File: src/rtl/counter_change_capture.sv
// counter_change_capture: samples a watched counter, records every value change
// together with a free-running timestamp, and buffers the events in a FIFO that
// is drained over a valid/ready port.
// Optional feature macro: CCC_DELTA_EN adds a per-event delta output (evt_delta).
module counter_change_capture #(
    parameter int unsigned DATA_W = 32,
    parameter int unsigned TS_W   = 32,
    parameter int unsigned DEPTH  = 8
) (
    input  logic                       clk,
    input  logic                       rst_n,
    input  logic                       sample_en,
    input  logic [DATA_W-1:0]          counter_in,
    input  logic                       clear,
    output logic                       evt_valid,
    input  logic                       evt_ready,
    output logic [DATA_W-1:0]          evt_data,
    output logic [TS_W-1:0]            evt_ts,
    output logic [$clog2(DEPTH):0]     level,
    output logic [15:0]                drop_count,
    output logic                       overflow
`ifdef CCC_DELTA_EN
    ,
    output logic [DATA_W-1:0]          evt_delta
`endif
);

    localparam int unsigned AW = $clog2(DEPTH);
    localparam int unsigned PW = AW + 1;

    logic [PW-1:0]     wr_ptr;
    logic [PW-1:0]     rd_ptr;
    logic [TS_W-1:0]   ts;
    logic [DATA_W-1:0] prev;
    logic              primed;

    logic [DATA_W-1:0] mem_data [DEPTH];
    logic [TS_W-1:0]   mem_ts   [DEPTH];

    logic empty_c;
    logic full_c;
    logic push_req_c;
    logic pop_c;
    logic wr_en_c;
    logic drop_c;

    // FIFO status, change detection and push/pop/drop qualification
    always_comb begin
        empty_c    = (wr_ptr == rd_ptr);
        full_c     = (wr_ptr[AW] != rd_ptr[AW]) && (wr_ptr[AW-1:0] == rd_ptr[AW-1:0]);
        push_req_c = sample_en && (!primed || (counter_in != prev));
        pop_c      = !empty_c && evt_ready;
        wr_en_c    = !clear && push_req_c && (!full_c || pop_c);
        drop_c     = !clear && push_req_c && full_c && !pop_c;
    end

    // Timestamp runs every cycle and is deliberately untouched by clear
    always_ff @(posedge clk or negedge rst_n) begin
        if (!rst_n) begin
            ts <= '0;
        end else begin
            ts <= ts + TS_W'(1);
        end
    end

    // Pointers, change-detect history and drop statistics; clear outranks push/pop
    always_ff @(posedge clk or negedge rst_n) begin
        if (!rst_n) begin
            wr_ptr     <= '0;
            rd_ptr     <= '0;
            prev       <= '0;
            primed     <= 1'b0;
            drop_count <= '0;
            overflow   <= 1'b0;
        end else if (clear) begin
            wr_ptr     <= '0;
            rd_ptr     <= '0;
            primed     <= 1'b0;
            drop_count <= '0;
            overflow   <= 1'b0;
        end else begin
            if (wr_en_c) begin
                wr_ptr <= wr_ptr + PW'(1);
            end
            if (pop_c) begin
                rd_ptr <= rd_ptr + PW'(1);
            end
            if (sample_en) begin
                prev   <= counter_in;
                primed <= 1'b1;
            end
            if (drop_c) begin
                overflow <= 1'b1;
                if (drop_count != 16'hFFFF) begin
                    drop_count <= drop_count + 16'd1;
                end
            end
        end
    end

    // Event storage; entries are only visible through the valid-gated head mux
    always_ff @(posedge clk) begin
        if (wr_en_c) begin
            mem_data[wr_ptr[AW-1:0]] <= counter_in;
            mem_ts[wr_ptr[AW-1:0]]   <= ts;
        end
    end

`ifdef CCC_DELTA_EN
    logic [DATA_W-1:0] mem_delta [DEPTH];

    // Per-entry delta from the previous sample; zero for the first push after reset/clear
    always_ff @(posedge clk) begin
        if (wr_en_c) begin
            mem_delta[wr_ptr[AW-1:0]] <= primed ? (counter_in - prev) : '0;
        end
    end

    // Head delta, forced to zero while the FIFO is empty
    always_comb begin
        evt_delta = empty_c ? '0 : mem_delta[rd_ptr[AW-1:0]];
    end
`endif

    // Head presentation and occupancy, all decoded straight from flops
    always_comb begin
        evt_valid = !empty_c;
        evt_data  = empty_c ? '0 : mem_data[rd_ptr[AW-1:0]];
        evt_ts    = empty_c ? '0 : mem_ts[rd_ptr[AW-1:0]];
        level     = wr_ptr - rd_ptr;
    end

endmodule

File: config.mk
export PLATFORM = ihp-sg13g2
export DESIGN_NAME = counter_change_capture
export DESIGN_NICKNAME = d
export VERILOG_FILES = /design/src/rtl/counter_change_capture.sv
export SDC_FILE = /design/constraint.sdc
export NUM_CORES = 1
export LEC_CHECK = 0
export BUFFER_PORTS_ARGS = -buffer_cell sg13g2_buf_2
export CAP_MARGIN = 5
export CORE_MARGIN = 24
export CORE_UTILIZATION = 60
export CTS_CLUSTER_DIAMETER = 200
export DETAILED_ROUTE_END_ITERATION = 6
export PLACE_DENSITY = 0.81
export SYNTH_ARGS = -nofsm -noshare
export SYNTH_HDL_FRONTEND = slang
export SYNTH_SLANG_ARGS = --single-unit
File: constraint.sdc
create_clock -name clk -period 2 [get_ports clk]
set_clock_uncertainty 0.05 [all_clocks]
set_input_delay 0.1 -clock clk [delete_from_list [all_inputs] [get_ports clk]]
set_output_delay 0.1 -clock clk [all_outputs]
set_load 0.01 [all_outputs]
==> results_dict.tcl, run 1 <==
set metrics [dict create \
    grtUsageTotal 0.106 \
    setup_tns_ns 0 \
    cts-buffers-inserted 93 \
    io_pins 123 \
    startpoint "counter_in[3]" \
    ant_nets 0 \
    worst_hold_path_type "input pin to register" \
    holdWs_ns 0.0533 \
    wire_per_inst_um 34.4 \
    numPortBuffers 122 \
    wl_mm 96.5 \
    vdd_drop_max_mv 12.8 \
    drive_above_1_share 0.129 \
    final_common_cell "dfrbpq_1" \
    syn_inst 1974 \
    vias 17400 \
    netlist_area_um2 52300 \
    placed_cells 2677 \
    swShare 0.164 \
    h-tree-depth 4 \
    finalCriticalPeriod_ns 1.99 \
    relSlewSlack 0.826 \
    syn_area_per_cell_um2 26.5 \
    num_tap_cells 0 \
    fin_cells 2805 \
    hold_path_end "mem_data[1][1]$_DFFE_PP_" \
    drc 0 \
    dp_hpwl_mm 72.3 \
    drv_fanout 1 \
    yosys_warnings 1 \
    leakagePower_nw 2000 \
    layout_common_cells "dfrbpq_1, mux2_1, tiehi" \
    setup_slack_ns 0.0138 \
    max_freq_ghz 0.503 \
    vias_per_cell 6.21 \
    p_clk_frac 0.337 \
    place_congestion 0.521 \
    pre_cts_slack_ns -0.0143 \
    fin_nets 2839 \
    post-route-util 0.722 \
    clkTransAtPathRegs_ns 0.02 \
    cts_tree "done" \
    p_int_mw 26.4 \
    drtPass1Iterations 4 \
    grt_pass1_wl_mm 147 \
    initial_core_util 0.609 \
    clock-sinks 602 \
    area_delta_synth_final_pct 18.5 \
    pwr-share-seq 0.559 \
    violations "max-fanout violations" \
    start_kind "input pin" \
    ys_seq_area_frac 0.564 \
    clockBufferDepth 3 \
    crit_fanout 8 \
    cp.required_ns 2.15 \
    num_rows 77 \
    p_total_mw 31.6 \
    antennaDiodeCount 0 \
    fp.dieW_um 343 \
    worstHoldStart "counter_in[1]" \
    cp-end-kind "register" \
    hold_depth 3 \
    hold_viol 0 \
    drv_slew 0 \
    status "finished with violations" \
    clkLatencyLatePin_ns 0.33 \
    synthFlopType "dfrbpq_1" \
    critical_path_class "input pin to register" \
    period_share 0.993 \
    antenna_found_initial 0 \
    reg2reg_depth 10 \
    rsz0062_at_grt "no" \
    dieArea_um2 118000 \
    worst_pin_slew_ns 0.436 \
    critPathArrivalTime_ns 2.14 \
    reg2reg_to "mem_ts[3][28]$_DFFE_PP_" \
    pwr-share-comb 0.104 \
    r2r_start "prev[3]$_DFFE_PN0P_" \
    cellPowerDensity_nw_per_um2 510 \
    synth.distinct_cells 34 \
    fin_area_um2 62000 \
    synth_seq_cells 602 \
    rrSetupSlack_ns 0.06 \
    cap_viol_max_count 0 \
    grt_start_max_net_pins 17 \
    switchingPower_mw 5.20 \
    cts.root.buffer_cell "buf_16" \
    finalSetupViolations 0 \
    overflow 0 \
    fp.dieH_um 343 \
    grt_pass1_vias 18800 \
    drtIter0Drc 830 \
    core-area_um2 85900 \
    placed_cell_area_um2 57000 \
]
state kept, by name, summed over array words and instances (netlist names):
signal      count
drop_count     16
wr_ptr          4
overflow        1
ts             32
rd_ptr          4
prev           32
primed          1
mem_ts        256
mem_data      256
metal layers:
layer   global-route usage  up-vias  part of all wire  wire length (µm)
Metal1                   -     8820                 -                 -
Metal2               0.268     8272              0.55             53100
Metal3               0.166      340              0.43             41100
Metal4             0.00184        0             0.024              2350
Metal5                   0        -                 0                 0
what timing repair did:
item	in CTS	in global routing
setup buffers	1	2
hold endpoints to repair	35	1
endpoints found under the setup margin	34	112
hold buffers	26	1
gates resized for setup	9	23
pin swaps	1	5
layout make-up:
| cell class | instances | area [µm²] |
|---|---|---|
| repair buffers | 438 | 4820 |
| clock buffers | 98 | 4450 |
| multi-input cells | 1137 | 19400 |
| tie cells | 512 | 3720 |
| flip-flops and latches | 602 | 29500 |
| fillers | 3315 | 23900 |
| inverters | 18 | 99.8 |
critical path, stage by stage:
cell	delay [ns]
dlygate4sd3_1	0.36
buf_2	0.10
xor2_1	0.17
nor4_2	0.18
nand4_1	0.18
nor4_2	0.20
buf_8	0.13
buf_1	0.09
or3_1	0.16
buf_8	0.14
buf_2	0.15
mux2_1	0.18
Yosys cell counts (2+ instances only):
master	number	area [µm²]
mux4_1	128	4880
buf_8	65	1530
nand2_1	148	1070
mux2_1	553	10000
nand3_1	21	191
buf_2	35	318
o21ai_1	12	109
buf_1	91	660
or3_1	11	140
a21oi_1	77	699
nor4_1	8	87.1
nand3b_1	3	38.1
inv_1	17	92.5
nor3_1	6	54.4
buf_16	14	635
buf_4	11	160
nor2_1	23	167
dfrbpq_1	602	29500
nand2b_1	5	45.4
and3_1	3	38.1
and4_1	3	43.5
nor2_2	2	21.8
xnor2_1	38	552
nor2b_1	10	90.7
xor2_1	35	508
nor4_2	7	152
nor3_2	5	81.6
nand4_1	21	229
or4_1	6	87.1
and2_1	8	72.6
or2_1	3	27.2
power by group through the flow:
stage | Combinational [mW] | Clock, mW | Sequential [mW]
after CTS | 3.26 | 10.7 | 17.7
after detailed placement | 3.20 | 0 | 17.8
final | 3.28 | 10.7 | 17.7
after global placement | 3.17 | 0 | 17.8
after global routing | 3.48 | 11.1 | 17.7
after floorplan | 2.46 | 0 | 17.7
kinds of logic after synthesis:
family | Yosys count | synth area share
mux | 681 | 0.285
flops | 602 | 0.564
simple gates | 294 | 0.0507
buf+inv | 234 | 0.0651
compound gates | 89 | 0.0154
xor+xnor | 73 | 0.0202
other cells | 1 | 0.000139
how the worst max path moves through the flow:
| stage | endpoint | slack [ns] | cells after the start |
|---|---|---|---|
| floorplan | mem_ts[7][19]$_DFFE_PP_ | 0.48 | 11 |
| global placement | mem_ts[7][24]$_DFFE_PP_ | 0.06 | 11 |
| detailed placement | mem_ts[0][23]$_DFFE_PP_ | -0.01 | 10 |
| CTS | evt_ts[2] | 0.007 | 7 |
| global route | mem_data[3][4]$_DFFE_PP_ | 0.001 | 10 |
| finish | mem_ts[3][28]$_DFFE_PP_ | 0.01 | 12 |
Note: power is estimated with default switching activity, not from simulation.
==> run 2: changes to the inputs <==
--- a/config.mk
+++ b/config.mk
@@ -12,6 +12,7 @@
 export CTS_CLUSTER_DIAMETER = 200
 export DETAILED_ROUTE_END_ITERATION = 6
 export PLACE_DENSITY = 0.81
+export REMOVE_ABC_BUFFERS = 1
 export SYNTH_ARGS = -nofsm -noshare
 export SYNTH_HDL_FRONTEND = slang
 export SYNTH_SLANG_ARGS = --single-unit
==> run 2 against run 1 <==
Effect of this change: the run still ends with max-fanout violations unresolved; sequential cell count is the same; final area grew 0.57%; global-route usage down 0.20 points; sequential share of layout area decreased by 0.26 points; critical endpoint is now drop_count[10]$_DFFE_PN0P_; largest cell class unchanged; largest power group unchanged; highest routed layer is now Metal5.
==> results_dict.tcl, run 2 (synthesis results as in run 1) <==
set metrics [dict create \
    status "finished with violations" \
    violations "max-fanout violations" \
    drc 0 \
    cts.root.buffer_cell "buf_16" \
    critPathArrivalTime_ns 2.10 \
    cts_tree "done" \
    nFillCells 3284 \
    relSlewSlack 0.852 \
    final_common_cell "dfrbpq_1" \
    drtPass1Iterations 7 \
    period_share 0.972 \
    placed_cells 2679 \
    worst_pin_slew_ns 0.372 \
    start_kind "input pin" \
    fp.dieW_um 343 \
    fin_nets 2856 \
    grt_start_max_net_pins 17 \
    drv_slew 0 \
    cp-end-kind "register" \
    grt_pass1_vias 19000 \
    wire_per_inst_um 33.7 \
    overflow 0 \
    fp.dieH_um 343 \
    setup_slack_ns 0.0555 \
    p_total_mw 31.6 \
    num_tap_cells 0 \
    drtIter0Drc 834 \
    reg2reg_depth 10 \
    clock-sinks 602 \
    dp_hpwl_mm 69.7 \
    hold_depth 3 \
    path_common_cell "buf_1" \
    cellPowerDensity_nw_per_um2 507 \
    critical_path_class "input pin to register" \
    drv_fanout 1 \
    drive_above_1_share 0.133 \
    wl_mm 95.0 \
    grtUsageTotal 0.104 \
    clockBufferDepth 3 \
    setup_tns_ns 0 \
    clkLatencyLatePin_ns 0.33 \
    antennaDiodeCount 0 \
    layout_common_cells "dfrbpq_1, mux2_1, tiehi" \
    hold_viol 0 \
    vias 17400 \
    crit_slowest_cell "dlygate4sd3_1" \
    cts-buffers-inserted 93 \
    initial_core_util 0.609 \
    core-area_um2 85900 \
    cap_viol_max_count 0 \
    num_rows 77 \
    max_freq_ghz 0.514 \
    path_cells "dlygate4sd3_1 > buf_4 > xor2_1 > nor4_2 > buf_2 > nand4_1 > nor4_2 > buf_1 > buf_1 > buf_1 > nor3_1 > mux2_1" \
    fin_cells 2822 \
    antenna_found_initial 0 \
    ant_nets 0 \
    finalSetupViolations 0 \
    h-tree-depth 4 \
    place_congestion 0.508 \
    area_delta_synth_final_pct 19.2 \
    critPathMaxStageDelay_ns 0.38 \
    leakagePower_nw 1980 \
    pre_cts_slack_ns -0.00417 \
    rsz0062_at_grt "yes" \
    grt_pass1_wl_mm 145 \
    crit_fanout 7 \
    io_pins 123 \
    clkTransAtPathRegs_ns 0.02 \
    dieArea_um2 118000 \
    finalCriticalPeriod_ns 1.94 \
    vdd_drop_max_mv 7.60 \
    worst_hold_path_type "input pin to register" \
    vias_per_cell 6.16 \
    cp.required_ns 2.16 \
    numPortBuffers 122 \
]
[run 2: changes by cell type in the layout (fill, tap and decap cells not counted), sizes merged]
cell / change
buf: +10
dlygate4sd3: +7
[run 2: power by group]
part / switching, mW / total [mW] / internal, mW
clock: 3.59 / 10.7 / 7.11
combinational: 1.30 / 3.25 / 1.95
sequential: 0.315 / 17.7 / 17.4
[run 2: critical path: cells and delay by family]
kind	cells	cell delay (ns)
xor+xnor	1	0.11
buf+inv	6	1.14
mux	1	0.14
simple gates	4	0.59
[run 2: path summary, 6_finish.rpt]
| path | from | end | slack [ns] |
|---|---|---|---|
| worst max-delay path | counter_in[8] | drop_count[10]$_DFFE_PN0P_ | 0.06 |
| worst min-delay path | counter_in[7] | mem_data[7][7]$_DFFE_PP_ | 0.06 |
| worst max register to register | prev[7]$_DFFE_PN0P_ | drop_count[10]$_DFFE_PN0P_ | 0.12 |
| worst min register to register | ts[31]$_DFF_PN0_ | ts[31]$_DFF_PN0_ | 0.23 |
| max in group asynchronous | rst_n | prev[22]$_DFFE_PN0P_ | 0.99 |
| min in group asynchronous | rst_n | drop_count[4]$_DFFE_PN0P_ | 0.37 |
[run 2: area by class of cell]
type                    instances  area [µm²]  area share
flip-flops and latches        602       29500       0.473
multi-input cells            1137       19400       0.312
repair buffers                455        5170      0.0828
clock buffers                  98        4450      0.0713
tie cells                     512        3720      0.0596
inverters                      18         102     0.00163
[run 2: layer usage]
| metal | global-route usage | wire length (µm) | vias to the layer above |
|---|---|---|---|
| Metal1 | - | - | 8881 |
| Metal2 | 0.261 | 52000 | 8180 |
| Metal3 | 0.164 | 41100 | 327 |
| Metal4 | 0.00166 | 1910 | 6 |
| Metal5 | 0 | 8 | - |
[run 2: timing repair]
action / CTS / global route
pin swaps: 3 / 8
endpoints found under the setup margin: 62 / 424
hold endpoints to repair: 53 / 0
resized for setup: 31 / 24
hold buffers: 34 / 0
setup buffers: 3 / 8
[run 2: metrics by stage]
| step | hold slack [ns] | utilization | instance area (µm²) |
|---|---|---|---|
| floorplan | 0.103 | - | 52700 |
| global placement | 0.224 | 0.665 | 57100 |
| detailed placement | 0.224 | 0.665 | 57100 |
| CTS | 0.0279 | 0.724 | 62200 |
| global route | 0.0227 | 0.726 | 62400 |
| finish | 0.0615 | 0.726 | 62400 |
==> run 3: changes to the inputs <==
--- a/config.mk
+++ b/config.mk
@@ -5,13 +5,14 @@
 export SDC_FILE = /design/constraint.sdc
 export NUM_CORES = 1
 export LEC_CHECK = 0
+export ABC_AREA = 1
 export BUFFER_PORTS_ARGS = -buffer_cell sg13g2_buf_2
 export CAP_MARGIN = 5
 export CORE_MARGIN = 24
 export CORE_UTILIZATION = 60
 export CTS_CLUSTER_DIAMETER = 200
 export DETAILED_ROUTE_END_ITERATION = 6
-export PLACE_DENSITY = 0.81
+export PLACE_DENSITY = 0.82
 export REMOVE_ABC_BUFFERS = 1
 export SYNTH_ARGS = -nofsm -noshare
 export SYNTH_HDL_FRONTEND = slang
==> constraint.sdc (replaced) <==
create_clock -name clk -period 2.35 [get_ports clk]
set_clock_uncertainty 0.05 [all_clocks]
set_input_delay 0.1175 -clock clk [delete_from_list [all_inputs] [get_ports clk]]
set_output_delay 0.1175 -clock clk [all_outputs]
set_load 0.01 [all_outputs]
==> run 3 against run 2 <==
Effect of this change: the flow finishes with violations (max-fanout violations, negative setup slack); critical path type is now register to register; worst hold slack better by 0.0058 ns; sequential share of layout area up 0.37 points; core utilization up 3.2 points; die area down 4.2%.
==> results_dict.tcl, run 3 <==
set metrics [dict create \
    cts-buffers-inserted 93 \
    finalCriticalPeriod_ns 2.41 \
    netlist_area_um2 49800 \
    finalSetupViolations 1 \
    synthFlopType "dfrbpq_1" \
    switchingPower_mw 4.19 \
    ant_nets 0 \
    synthXorXnorAreaFrac 0.0102 \
    synth.distinct_cells 30 \
    vias 24100 \
    antenna_found_initial 0 \
    startpoint "ts[0]$_DFF_PN0_" \
    clkLatencyLatePin_ns 0.33 \
    critPathArrivalTime_ns 2.57 \
    cts_tree "done" \
    h-tree-depth 4 \
    period_share 1.03 \
    nFillCells 3169 \
    syn_area_per_cell_um2 17.5 \
    worst_pin_slew_ns 0.302 \
    worst_hold_path_type "input pin to register" \
    pwr-share-comb 0.059 \
    numPortBuffers 122 \
    muxShareOfSynthArea 0.0324 \
    r2r_start "ts[0]$_DFF_PN0_" \
    clkTransAtPathRegs_ns 0.02 \
    yosysMostFrequentCell "dfrbpq_1" \
    area_delta_synth_final_pct 24.3 \
    syn_inst 2847 \
    grt_pass1_wl_mm 169 \
    num_tap_cells 0 \
    io_pins 123 \
    ys_seq_area_frac 0.592 \
    leakagePower_nw 1700 \
    cts.root.buffer_cell "buf_16" \
    grt_start_max_net_pins 17 \
    drtIter0Drc 1845 \
    swShare 0.165 \
    initial_core_util 0.610 \
    placed_cell_area_um2 56500 \
    yosys-top-cells-count "dfrbpq_1, nand2_1, o21ai_1" \
    synth_area_leaders "dfrbpq_1, o21ai_1, nand2_1" \
    drtPass1Iterations 5 \
    cellPowerDensity_nw_per_um2 411 \
    rsz0062_at_grt "yes" \
    reg2reg_depth 22 \
    setup_slack_ns -0.0636 \
    hold_viol 0 \
    cp.required_ns 2.50 \
    critical_path_class "register to register" \
    drv_fanout 1 \
    violations "max-fanout violations, negative setup slack" \
    setup_tns_ns -0.0636 \
    yosys_warnings 1 \
    drc 0 \
    synth_compound_area_frac 0.168 \
    layout_common_cells "dfrbpq_1, nand2_1, o21ai_1" \
    vdd_drop_max_mv 9.62 \
    overflow 0 \
    p_int_mw 21.2 \
    synth_comb_area_leader "compound AO/OA/AOI/OAI gates" \
    num_rows 75 \
    place_congestion 0.520 \
    rrSetupSlack_ns -0.06 \
    drv_slew 0 \
    wl_mm 110 \
    clock-sinks 602 \
    vias_per_cell 6.26 \
    crit_fanout 3 \
    max_freq_ghz 0.414 \
    clockBufferDepth 3 \
    p_clk_frac 0.359 \
    fp.dieH_um 336 \
    yosys.area_share.simple 0.146 \
    start_kind "register" \
    fin_nets 3886 \
    cp-end-kind "register" \
    cp-endpoint "ts[15]$_DFF_PN0_" \
    drive_above_1_share 0.0906 \
    grt_pass1_vias 23700 \
    final_common_cell "dfrbpq_1" \
    fp.dieW_um 336 \
    synth_top_area_frac 0.592 \
    dp_hpwl_mm 80.1 \
    pwr-share-seq 0.582 \
    dieArea_um2 113000 \
    relSlewSlack 0.880 \
    synth_seq_cells 602 \
    core-area_um2 81600 \
    grtUsageTotal 0.125 \
    wire_per_inst_um 28.7 \
    reg2reg_to "ts[15]$_DFF_PN0_" \
    antennaDiodeCount 0 \
    status "finished with violations" \
    cap_viol_max_count 0 \
    fin_area_um2 61900 \
    yosys.area.top_type "dfrbpq_1" \
]
[run 3: changes by cell type after synthesis, sizes merged, moves of 77 or more]
cell    delta
o21ai    +558
mux2     -464
nand2    +439
mux4     -128
inv      +121
a221oi   +102
nor2b     +77
[run 3: stage by stage]
step	util	std cells	hold WS [ns]	power, mW	setup WS (ns)
detailed placement	0.692	3676	0.229	16.3	-0.147
CTS	0.755	3832	0.00749	25.4	0.00262
floorplan	-	3127	0.120	15.8	-3.42
global route	0.758	3852	0.0149	26.0	-0.204
global placement	0.692	3676	0.223	16.2	-0.0187
finish	0.758	3852	0.0674	25.4	-0.0636
[run 3: timing repair]
item	in CTS	in global routing
pin swaps	8	13
resized for setup	4	22
setup buffers	25	28
hold buffers	33	0
gates cloned	0	0
endpoints found under the setup margin	18	287
hold endpoints to repair	48	0
[run 3: how the worst min path moves through the flow]
stage / start / to / slack, ns / cells after the start
floorplan: clear / drop_count[15]$_DFFE_PN0P_ / 0.12 / 1
global route: counter_in[4] / prev[4]$_DFFE_PN0P_ / 0.01 / 3
detailed placement: mem_data[6][1]$_DFFE_PP_ / mem_data[6][1]$_DFFE_PP_ / 0.23 / 2
global placement: ts[24]$_DFF_PN0_ / ts[24]$_DFF_PN0_ / 0.22 / 1
finish: counter_in[4] / prev[4]$_DFFE_PN0P_ / 0.07 / 3
CTS: counter_in[4] / prev[4]$_DFFE_PN0P_ / 0.007 / 3
[run 3: kinds of logic (layout without fill, tap and decap cells)]
group,after synthesis,in the layout
simple gates,915,915
compound gates,835,835
flops,602,602
buf+inv,370,864
mux,89,89
xor+xnor,35,35
other cells,1,512
[run 3: layer usage]
layer | up-vias | wire (µm) | GRT usage
Metal1 | 11700 | - | -
Metal2 | 11400 | 58000 | 0.325
Metal3 | 1024 | 45700 | 0.186
Metal4 | 10 | 6730 | 0.00491
Metal5 | - | 62 | 0
[run 3: area by class of cell]
type | instances | area (µm²) | area share
sequential | 602 | 29500 | 0.477
inverter | 139 | 775 | 0.0125
tie | 512 | 3720 | 0.0600
timing repair buffer | 627 | 5680 | 0.0917
multi-input combinational | 1874 | 17800 | 0.287
clock buffer | 98 | 4450 | 0.0718
[run 3: critical path, stage by stage, from the launching register on]
cell and delay (ns):
dfrbpq_2 0.19, nand3_1 0.12, nor3_2 0.11, nand4_1 0.17
buf_1 0.12, nor3_2 0.13, nand4_1 0.19, buf_1 0.12
buf_1 0.07, buf_1 0.06, buf_1 0.07, buf_1 0.07
buf_1 0.07, buf_1 0.07, buf_1 0.07, buf_1 0.06
buf_1 0.06, buf_1 0.07, buf_1 0.07, buf_1 0.07
buf_2 0.08, o21ai_1 0.10, nor2b_1 0.11
[run 3: power groups by stage]
stage / clock network [mW] / logic, mW / registers [mW]
6_report: 9.12 / 1.50 / 14.8
5_1_grt: 9.49 / 1.66 / 14.8
4_1_cts: 9.10 / 1.47 / 14.8
3_5_place_dp: 0 / 1.41 / 14.9
3_3_place_gp: 0 / 1.36 / 14.9
2_1_floorplan: 0 / 0.952 / 14.9
